File: src/rtl/systolic_wavefront_seq.sv
// systolic_wavefront_seq: skewed operand-valid / K-index / clear-wavefront sequencer for an N x N output-stationary array
//   clk, rst            : clock, async active-high reset
//   start, k_len, abort : job request with reduction depth K, cancel while running
//   busy, done, err     : running, results final (1-cycle), start rejected for K == 0 (1-cycle)
//   lane_valid, lane_k  : per-lane inject strobe and element index for A row i / B column i
//   clear_diag          : bit d clears every PE(r,c) with r+c == d
module systolic_wavefront_seq #(
  parameter int N  = 4,
  parameter int KW = 8
) (
  input  logic              clk,
  input  logic              rst,
  input  logic              start,
  input  logic [KW-1:0]     k_len,
  input  logic              abort,
  output logic              busy,
  output logic              done,
  output logic              err,
  output logic [N-1:0]      lane_valid,
  output logic [N*KW-1:0]   lane_k,
  output logic [2*N-2:0]    clear_diag
);
  typedef enum logic [1:0] {IDLE, RUN, DONE} state_t;
  state_t r_state, w_next;
  logic [KW:0] r_t;
  logic [KW-1:0] r_k;
  logic r_err;
  logic w_run, w_accept, w_reject, w_last;
  assign w_run    = r_state == RUN;
  assign w_accept = (r_state == IDLE) && start && (k_len != '0);
  assign w_reject = (r_state == IDLE) && start && (k_len == '0);
  // t is one bit wider than K so the final wavefront K + 2N - 3 never wraps
  assign w_last   = r_t == ((KW+1)'(r_k) + (KW+1)'(2*N-3));
  always_comb begin
    w_next = r_state;
    w_next = (r_state == IDLE) ? (w_accept ? RUN : IDLE) :
             (r_state == RUN)  ? (abort ? IDLE : (w_last ? DONE : RUN)) : IDLE;
  end
  always_ff @(posedge clk or posedge rst)
    if (rst) begin
      r_state <= IDLE;
      r_t     <= '0;
      r_k     <= '0;
      r_err   <= 1'b0;
    end else begin
      r_state <= w_next;
      r_t     <= (w_run && w_next == RUN) ? r_t + (KW+1)'(1) : '0;
      r_k     <= w_accept ? k_len : r_k;
      r_err   <= w_reject;
    end
  assign busy = w_run;
  assign done = r_state == DONE;
  assign err  = r_err;
  // lane i runs i cycles behind lane 0 to match the one-register-per-hop skew
  for (genvar i = 0; i < N; i++) begin : g_lane
    logic [KW:0] w_d;
    assign w_d = r_t - (KW+1)'(i);
    assign lane_valid[i] = w_run && (r_t >= (KW+1)'(i)) && (w_d < (KW+1)'(r_k));
    assign lane_k[i*KW +: KW] = lane_valid[i] ? w_d[KW-1:0] : '0;
  end
  // PE(r,c) first sees k = 0 at t = r+c, so the clear travels along anti-diagonals
  for (genvar d = 0; d < 2*N-1; d++) begin : g_diag
    assign clear_diag[d] = w_run && (r_t == (KW+1)'(d));
  end
endmodule

File: config.mk
export PLATFORM = asap7
export DESIGN_NAME = systolic_wavefront_seq
export DESIGN_NICKNAME = d
export VERILOG_FILES = /design/src/rtl/systolic_wavefront_seq.sv
export SDC_FILE = /design/constraint.sdc
export NUM_CORES = 1
export LEC_CHECK = 0
export BUFFER_PORTS_ARGS = -buffer_cell BUFx2_ASAP7_75t_R
export CAP_MARGIN = 20
export CORE_MARGIN = 2
export CORE_UTILIZATION = 35
export CORNER = BC
export CTS_CLUSTER_DIAMETER = 15
export DETAILED_ROUTE_END_ITERATION = 12
export PLACE_DENSITY = 0.67
export SETUP_SLACK_MARGIN = 10.0
export SYNTH_ARGS = -nofsm -noshare
export SYNTH_HDL_FRONTEND = slang
export SYNTH_SLANG_ARGS = --single-unit
File: constraint.sdc
# times in ps, capacitances in fF
create_clock -name clk -period 770 [get_ports clk]
set_input_delay 231 -clock clk [delete_from_list [all_inputs] [get_ports clk]]
set_output_delay 231 -clock clk [all_outputs]
set_load 1 [all_outputs]
File: asap7_excerpts/config.mk
# From asap7/config.mk (excerpt)
# The design's config.mk overrides what is set with ?=.
export DONT_USE_CELLS          = *x1p*_ASAP7* *xp*_ASAP7*
export DONT_USE_CELLS          += SDF* ICG*
export MIN_ROUTING_LAYER       ?= M2
export MIN_CLK_ROUTING_LAYER   ?= M4
export MAX_ROUTING_LAYER       ?= M7
File: asap7_excerpts/tech.lef
# From asap7/lef/asap7_tech_1x_201209.lef (excerpt)
LAYER M2
  TYPE ROUTING ;
  DIRECTION HORIZONTAL ;
  WIDTH 0.018 ;
  PITCH 0.045 0.036 ;
END M2
LAYER M3
  TYPE ROUTING ;
  DIRECTION VERTICAL ;
  PITCH 0.036 ;
  WIDTH 0.018 ;
END M3
LAYER M4
  TYPE ROUTING ;
  DIRECTION HORIZONTAL ;
  PITCH 0.048 ;
  WIDTH 0.024 ;
END M4
LAYER M5
  TYPE ROUTING ;
  DIRECTION VERTICAL ;
  PITCH 0.048 ;
  WIDTH 0.024 ;
END M5
LAYER M6
  TYPE ROUTING ;
  DIRECTION HORIZONTAL ;
  PITCH 0.064 ;
  WIDTH 0.032 ;
END M6
LAYER M7
  TYPE ROUTING ;
  DIRECTION VERTICAL ;
  PITCH 0.064 ;
  WIDTH 0.032 ;
  TYPE ROUTING ;
  DIRECTION VERTICAL ;
END M7
# From asap7/lef/asap7sc7p5t_28_R_1x_220121a.lef (excerpt)
SITE asap7sc7p5t
  CLASS CORE ;
  SIZE 0.054 BY 0.270 ;
END asap7sc7p5t
File: asap7_excerpts/setRC.tcl
# From asap7/setRC.tcl (excerpt)
# kohm/um and fF/um, for estimates until the routed wires are extracted.
set_layer_rc -layer M2 -resistance 4.62311E-02 -capacitance 1.84542E-01
set_layer_rc -layer M3 -resistance 3.63251E-02 -capacitance 1.53955E-01
set_layer_rc -layer M4 -resistance 2.03083E-02 -capacitance 1.89434E-01
set_layer_rc -layer M5 -resistance 1.93005E-02 -capacitance 1.71593E-01
set_layer_rc -layer M6 -resistance 1.18619E-02 -capacitance 1.76146E-01
set_layer_rc -layer M7 -resistance 1.25311E-02 -capacitance 1.47030E-01
set_wire_rc -signal -resistance 3.23151E-02 -capacitance 1.73323E-01
set_wire_rc -clock -resistance 5.13971E-02 -capacitance 1.44549E-01
File: asap7_excerpts/cells.lib
/* Excerpt of the cell library that the flow read, with its values unchanged. Cells: for some kinds
   of gate, the type with the most total area after synthesis. Some cells of the worst setup path
   after synthesis are included. Some of that path's arcs have their delay table, with only the
   index points near the path's slews and loads. Where several tables fit an arc's edges, the
   slowest sets its delay; tables that set no delay on this path are left out. All files have the
   units and conditions of the first. Everything else is left out. */
/* asap7/lib/NLDM/asap7sc7p5t_INVBUF_RVT_FF_nldm_220122.lib.gz */
library (asap7sc7p5t_INVBUF_RVT_FF_nldm_211120) {
  delay_model : table_lookup;
  capacitive_load_unit (1,ff);
  leakage_power_unit : "1pW";
  time_unit : "1ps";
  voltage_unit : "1V";
  nom_temperature : 0;
  nom_voltage : 0.77;
  operating_conditions (PVT_0P77V_0C) {
    process : 1;
    temperature : 0;
    voltage : 0.77;
  }
  lu_table_template (delay_template_7x7_x1) {
    variable_1 : input_net_transition;
    variable_2 : total_output_net_capacitance;
  }
  cell (BUFx2_ASAP7_75t_R) {
    area : 0.0729;
    leakage_power () {
      value : 86.9786;
    }
    pin (Y) {
      direction : output;
      function : "A";
      max_capacitance : 92.16;
      timing () {
        related_pin : "A";
        timing_sense : positive_unate;
        timing_type : combinational;
        cell_fall (delay_template_7x7_x1) {
          index_1 ("5, 10, 20");
          index_2 ("5.76, 11.52, 23.04");
          values ( \
            "19.421, 26.363, 39.8217", \
            "21.0313, 27.9712, 41.4448", \
            "24.1683, 31.066, 44.5322" \
          );
        }
      }
    }
    pin (A) {
      direction : input;
      capacitance : 0.577042;
      rise_capacitance : 0.577042;
      fall_capacitance : 0.576706;
    }
  }
}
/* asap7/lib/NLDM/asap7sc7p5t_OA_RVT_FF_nldm_211120.lib.gz */
library (asap7sc7p5t_OA_RVT_FF_nldm_211120) {
  lu_table_template (delay_template_7x7_x1) {
    variable_1 : input_net_transition;
    variable_2 : total_output_net_capacitance;
  }
  cell (OA21x2_ASAP7_75t_R) {
    area : 0.10206;
    leakage_power () {
      value : 118.393;
    }
    pin (Y) {
      direction : output;
      function : "(A1 * B) + (A2 * B)";
      max_capacitance : 92.16;
    }
    pin (A1) {
      direction : input;
      capacitance : 0.618357;
      rise_capacitance : 0.61012;
      fall_capacitance : 0.618357;
    }
    pin (A2) {
      direction : input;
      capacitance : 0.64849;
      rise_capacitance : 0.64849;
      fall_capacitance : 0.648421;
    }
    pin (B) {
      direction : input;
      capacitance : 0.636321;
      rise_capacitance : 0.636321;
      fall_capacitance : 0.629252;
    }
  }
  cell (OAI22x1_ASAP7_75t_R) {
    area : 0.1458;
    pin (Y) {
      direction : output;
      function : "(!A1 * !A2) + (!B1 * !B2)";
      max_capacitance : 46.08;
      timing () {
        related_pin : "B2";
        timing_sense : negative_unate;
        timing_type : combinational;
        when : "(A1 * A2 * !B1)";
        cell_rise (delay_template_7x7_x1) {
          index_1 ("10, 20");
          index_2 ("0.72, 1.44, 2.88");
          values ( \
            "10.5679, 12.4544, 16.2053", \
            "13.3828, 15.5821, 19.3316" \
          );
        }
      }
    }
    pin (A1) {
      direction : input;
      capacitance : 1.19764;
      rise_capacitance : 1.18129;
      fall_capacitance : 1.19764;
    }
    pin (A2) {
      direction : input;
      capacitance : 1.33519;
      rise_capacitance : 1.33519;
      fall_capacitance : 1.33423;
    }
    pin (B1) {
      direction : input;
      capacitance : 1.10439;
      rise_capacitance : 1.10301;
      fall_capacitance : 1.10439;
    }
    pin (B2) {
      direction : input;
      capacitance : 1.24926;
      rise_capacitance : 1.24926;
      fall_capacitance : 1.23281;
    }
  }
}
/* asap7/lib/NLDM/asap7sc7p5t_SIMPLE_RVT_FF_nldm_211120.lib.gz */
library (asap7sc7p5t_SIMPLE_RVT_FF_nldm_250407) {
  lu_table_template (delay_template_7x7) {
    variable_1 : input_net_transition;
    variable_2 : total_output_net_capacitance;
  }
  cell (AND2x2_ASAP7_75t_R) {
    area : 0.08748;
    cell_leakage_power : 91.3895;
    leakage_power () {
      value : 91.3895;
    }
    pin (Y) {
      direction : output;
      function : "(A * B)";
      max_capacitance : 92.16;
    }
    pin (A) {
      direction : input;
      capacitance : 0.565527;
      rise_capacitance : 0.565527;
      fall_capacitance : 0.554236;
    }
    pin (B) {
      direction : input;
      capacitance : 0.577011;
      rise_capacitance : 0.576139;
      fall_capacitance : 0.577011;
    }
  }
  cell (AND5x1_ASAP7_75t_R) {
    area : 0.11664;
    pin (Y) {
      direction : output;
      function : "(A * B * C * D * E)";
      max_capacitance : 368.64;
      timing () {
        related_pin : "C";
        timing_sense : positive_unate;
        timing_type : combinational;
        cell_rise (delay_template_7x7) {
          index_1 ("5, 10, 20");
          index_2 ("5.76, 11.52");
          values ( \
            "42.0192, 57.9313", \
            "42.8791, 58.7997", \
            "44.4403, 60.3535" \
          );
        }
      }
    }
    pin (A) {
      direction : input;
      capacitance : 0.565781;
      rise_capacitance : 0.563914;
      fall_capacitance : 0.565781;
    }
    pin (B) {
      direction : input;
      capacitance : 0.521039;
      rise_capacitance : 0.521039;
      fall_capacitance : 0.510908;
    }
    pin (C) {
      direction : input;
      capacitance : 0.519626;
      rise_capacitance : 0.519626;
      fall_capacitance : 0.508592;
    }
    pin (D) {
      direction : input;
      capacitance : 0.519304;
      rise_capacitance : 0.519304;
      fall_capacitance : 0.507665;
    }
    pin (E) {
      direction : input;
      capacitance : 0.560405;
      rise_capacitance : 0.560405;
      fall_capacitance : 0.547897;
    }
  }
  cell (NOR2x2_ASAP7_75t_R) {
    area : 0.1458;
    pin (Y) {
      direction : output;
      function : "(!A * !B)";
      max_capacitance : 92.16;
      timing () {
        related_pin : "B";
        timing_sense : negative_unate;
        timing_type : combinational;
        cell_fall (delay_template_7x7) {
          index_1 ("20, 40, 80");
          index_2 ("2.88, 5.76, 11.52");
          values ( \
            "11.553, 15.7468, 22.679", \
            "14.6501, 20.1329, 28.7236", \
            "18.793, 26.023, 37.358" \
          );
        }
      }
    }
    pin (A) {
      direction : input;
      capacitance : 2.10831;
      rise_capacitance : 2.03878;
      fall_capacitance : 2.10831;
    }
    pin (B) {
      direction : input;
      capacitance : 2.22658;
      rise_capacitance : 2.22658;
      fall_capacitance : 2.22236;
    }
  }
  cell (OR3x1_ASAP7_75t_R) {
    area : 0.08748;
    pin (Y) {
      direction : output;
      function : "(A) + (B) + (C)";
      max_capacitance : 46.08;
      timing () {
        related_pin : "A";
        timing_sense : positive_unate;
        timing_type : combinational;
        cell_fall (delay_template_7x7) {
          index_1 ("20, 40");
          index_2 ("2.88, 5.76, 11.52");
          values ( \
            "28.8915, 36.2849, 49.9621", \
            "33.542, 41.0852, 54.8386" \
          );
        }
      }
    }
    pin (A) {
      direction : input;
      capacitance : 0.653695;
      rise_capacitance : 0.653695;
      fall_capacitance : 0.652467;
    }
    pin (B) {
      direction : input;
      capacitance : 0.613187;
      rise_capacitance : 0.60146;
      fall_capacitance : 0.613187;
    }
    pin (C) {
      direction : input;
      capacitance : 0.646268;
      rise_capacitance : 0.633163;
      fall_capacitance : 0.646268;
    }
  }
  cell (XNOR2x2_ASAP7_75t_R) {
    area : 0.16038;
    cell_leakage_power : 154.365;
    leakage_power () {
      value : 154.365;
    }
    pin (Y) {
      direction : output;
      function : "(A * B) + (!A * !B)";
      max_capacitance : 92.16;
    }
    pin (A) {
      direction : input;
      capacitance : 1.08224;
      rise_capacitance : 1.07583;
      fall_capacitance : 1.08224;
    }
    pin (B) {
      direction : input;
      capacitance : 1.01434;
      rise_capacitance : 1.01434;
      fall_capacitance : 0.918217;
    }
  }
}
/* asap7/lib/NLDM/asap7sc7p5t_SEQ_RVT_FF_nldm_220123.lib */
library (asap7sc7p5t_SEQ_RVT_FF_nldm_220123) {
  cell (DFFASRHQNx1_ASAP7_75t_R) {
    area : 0.37908;
    leakage_power () {
      value : 190.671;
    }
    pin (QN) {
      direction : output;
      function : "IQN";
      max_capacitance : 46.08;
    }
    pin (CLK) {
      direction : input;
      capacitance : 0.503152;
      rise_capacitance : 0.503152;
      fall_capacitance : 0.502958;
    }
    pin (D) {
      direction : input;
      capacitance : 0.623429;
      rise_capacitance : 0.623429;
      fall_capacitance : 0.620511;
    }
    pin (RESETN) {
      direction : input;
      capacitance : 0.802909;
      rise_capacitance : 0.802909;
      fall_capacitance : 0.800303;
    }
    pin (SETN) {
      direction : input;
      capacitance : 1.16446;
      rise_capacitance : 1.16211;
      fall_capacitance : 1.16446;
    }
    ff (IQN,IQNN) {
      clear : "!SETN";
      clocked_on : "CLK";
      next_state : "!D";
      preset : "!RESETN";
    }
  }
}
# Cells and area after synthesis, for the excerpt's cell types
# synth_cells_by_type
cell_type	count	area_um2
DFFASRHQNx1	20	7.582
XNOR2x2	25	4.010
AND2x2	35	3.062
OA21x2	16	1.633
BUFx2	21	1.531
OR3x1	13	1.137
AND5x1	6	0.700
OAI22x1	2	0.292
NOR2x2	1	0.146
types not in the excerpt (28)	164	16.111
total	303	36.202

# Worst setup path after synthesis, arc by arc
# OpenSTA, ideal clock, no wires.
# synth_launch
path_kind	register to output
launch_clk_at_ps	0.0
# synth_arcs
cell_type	pins	edge_in_out	input_slew_ps	output_load_fF	cell_delay_ps
DFFASRHQNx1	CLK -> QN	rise -> fall	0.0	1.12	37.2
BUFx2	A -> Y	fall -> fall	17.0	7.47	25.3
OR3x1	A -> Y	fall -> fall	21.5	5.31	35.5
OA211x2	B -> Y	fall -> fall	30.3	1.14	33.3
OA211x2	A2 -> Y	fall -> fall	10.5	1.23	23.3
OAI22x1	B2 -> Y	fall -> rise	10.7	0.52	10.2
AND5x1	C -> Y	rise -> rise	13.5	3.19	36.3
NOR2x2	B -> Y	rise -> fall	26.4	5.04	16.0
AND2x2	B -> Y	fall -> fall	20.0	1.00	18.1
# synth_path_end
arrival_ps	235.1
required_time_ps	539.0
path_slack_ps	303.9

==> flow_summary.toml <==
[sta]
min_period_over_period_pct = 74.4
rsz0062_at_grt = "false"
hold_violations = 0
fin_crit_ps = 573
relSlewSlack_pct = 60.8
fmax_mhz = 1750
finalSetupViolCount = 0
fin_worst_skew_ps = 3.77
maxSlewViolCount = 0
fin_setup_tns_ps = 0
worst_pin_slew_ps = 125

[finish]
final_cell_mix = "60 x BUFx2, 35 x AND2x2, 28 x AND3x1, 26 x INVx1, 25 x XNOR2x2"
syn_to_final_growth_pct = 15.5
nNetsFinal = 372
antenna_cells = 0
final_common_cell = "BUFx2"
layout-drive-gt1-share_pct = 47.4
utilization_pct = 41.5

[grt]
track_usage_pct = 5.42
grt_max_degree = 21
grt_pass1_wl_um = 1420
grt_pass1_vias = 2726
overflow = 0

[logic_synthesis]
netlist_area_um2 = 36.2
ys_ff_latch = 20
ys.warnings.count = 1
postSynthCellCount = 303
async_flop_share_pct = 100
synth.top_cell.area_share_pct = 20.9
yosysTopAreaCell = "DFFASRHQNx1"
synth_area_leaders = "DFFASRHQNx1 21%, XNOR2x2 11%, AND2x2 8.5%"
synth_top_flop_cell = "DFFASRHQNx1"
syn_avg_cell_area_um2 = 0.119
seq_area_frac_synth_pct = 20.9
synth_cell_types = 37

[critical_path]
max_stage_delay_ps = 94
r2r-end = "r_t[6]$_DFF_PP0_"
crit_required_ps = 539
cp_data_arrival_time_ps = 342
rr_startpoint = "r_t[0]$_DFF_PP0_"
setup.worst_path.class = "reg2out"
cp-start-kind = "flop"
rrSetupSlack_ps = 485
r2r_cells = 7
cp-end-kind = "primary output"
slowest_stage = "DFFASRHQNx1"
critPathMaxFanout = 20
path_cells = "AND5x2 > AND3x2 > XNOR2x1 > OA22x2 > AND4x1 > AOI211x1 > AND2x2 > BUFx2"

[routing]
drtAntennaViolNets = 0
dr_total_vias = 3044
drt-total-wl_um = 928
vias_per_cell = 7.03
avgRoutedWirePerCell_um = 2.14
firstDrtPassIters = 4
initialDrtViolationCount = 98
drc_errors = 0

[placement]
gp_congestion = 0.575
dp_hpwl_um = 736
io_buffer_count = 57

[pwr]
power_density_mw_per_mm2 = 4490
total_leakage_power_nw = 26.2
peakVddDrop_mv = 1.31

[hold_path]
worstHoldPathCells = 2
hp-start = "r_t[5]$_DFF_PP0_"
min_path_type = "reg2reg"
whs_endpoint = "r_t[5]$_DFF_PP0_"

[cts]
cts_sinks = 20
cts_setup_buffers = 0
clk_latency_ps = 35
holdBufCountCts = 0
clockRootBuffer = "BUFx2"
path_clk_slew_ps = 26
cts_buffers = 3
htreeDepth = 1
post_cts_resize_count = 0
clockBufferDepth = 2
cts_tree = "done"

[floorplan]
placementRows = 37
core_um2 = 101
ios = 58
die_h_um = 14.2
dieArea_um2 = 201
start_util_pct = 35.9
die-width_um = 14.2

[flow_run]
drv_cap = 0

[run_status]
status = "finished, final reports clean"
## layer usage
metal / GRT usage, % / up-vias / routed length (um)
M7: 0 / - / 0
M6: 0 / 0 / 0
M5: 0.878 / 2 / 13
M4: 1.99 / 26 / 124
M3: 10.0 / 197 / 413
M2: 13.5 / 1657 / 376
M1: - / 1162 / -
## Yosys cell counts, drive strengths merged (2+ instances only)
library cell and number:
NOR2 7, AOI22 2, AND4 15, AOI211 2, OR2 4, AO21 16, AO221 3, AND5 7
NAND2 13, AND3 29, OR3 13, DFFASRHQN 20, INV 26, OA211 10, OAI21 3, BUF 24
OA21 16, XOR2 4, AO22 7, MAJ 4, AND2 35, OA22 5, OAI22 2, AOI21 3
XNOR2 26, OR4 3
## metrics by stage
step                      hold WS, ps  area (um^2)  cells  setup slack (ps)  power [mW]
after floorplan                  69.2         37.0    322               304       0.152
after global placement           74.6         41.4    429               242       0.164
after detailed placement         76.4         41.4    429               239       0.165
after CTS                        77.1         41.8    433               197       0.188
after global routing             80.2         41.8    433               185       0.195
final                            77.0         41.8    433               197       0.188
## worst max-delay path: cells and delay by family, from the launching register on
kind                   cells  cell delay, ps
AO/OA/AOI/OAI              2              60
XOR/XNOR                   1              19
buffers and inverters      1              14
flip-flops                 1              94
AND/OR/NAND/NOR            4             117
## where the power goes
group | switching, mW | total, mW | internal (mW)
Combinational | 0.0482 | 0.111 | 0.0631
Clock | 0.0120 | 0.0231 | 0.0111
Sequential | 0.0184 | 0.0536 | 0.0352
## worst max path at each step
stage | endpoint | from | slack [ps] | cells after the start
final | lane_k[9] | r_t[1]$_DFF_PP0_ | 197 | 8
after detailed placement | lane_k[9] | r_t[1]$_DFF_PP0_ | 239 | 8
after global placement | lane_k[9] | r_t[1]$_DFF_PP0_ | 242 | 8
after CTS | lane_k[9] | r_t[1]$_DFF_PP0_ | 197 | 8
after floorplan | lane_k[24] | r_t[0]$_DFF_PP0_ | 304 | 8
after global routing | lane_k[9] | r_t[1]$_DFF_PP0_ | 185 | 8
## area by class of cell
| cell class | instances | area [um^2] |
|---|---|---|
| well taps | 74 | 2.16 |
| inverters | 26 | 1.14 |
| multi-input cells | 232 | 25.5 |
| clock buffers | 4 | 0.394 |
| flip-flops and latches | 20 | 7.58 |
| fillers | 551 | 59.0 |
| repair buffers | 57 | 4.16 |
| tie cells | 20 | 0.875 |
## state kept, by name, indices dropped and copies added (netlist names)
register / flops
r_k: 8
r_t: 9
err: 1
r_state: 2
## logic make-up (layout without fill, tap and decap cells)
logic type	count (synthesis)	count (layout)	share of synthesized area (%)
buffers and inverters	50	87	8.42
other	1	20	0.121
adder cells (fa/ha/maj)	4	4	1.45
flip-flops	20	20	20.9
AND/OR/NAND/NOR	127	127	32.8
XOR/XNOR	30	30	13.3
AO/OA/AOI/OAI	71	71	23.0
Power figures use the tool's default switching activity.
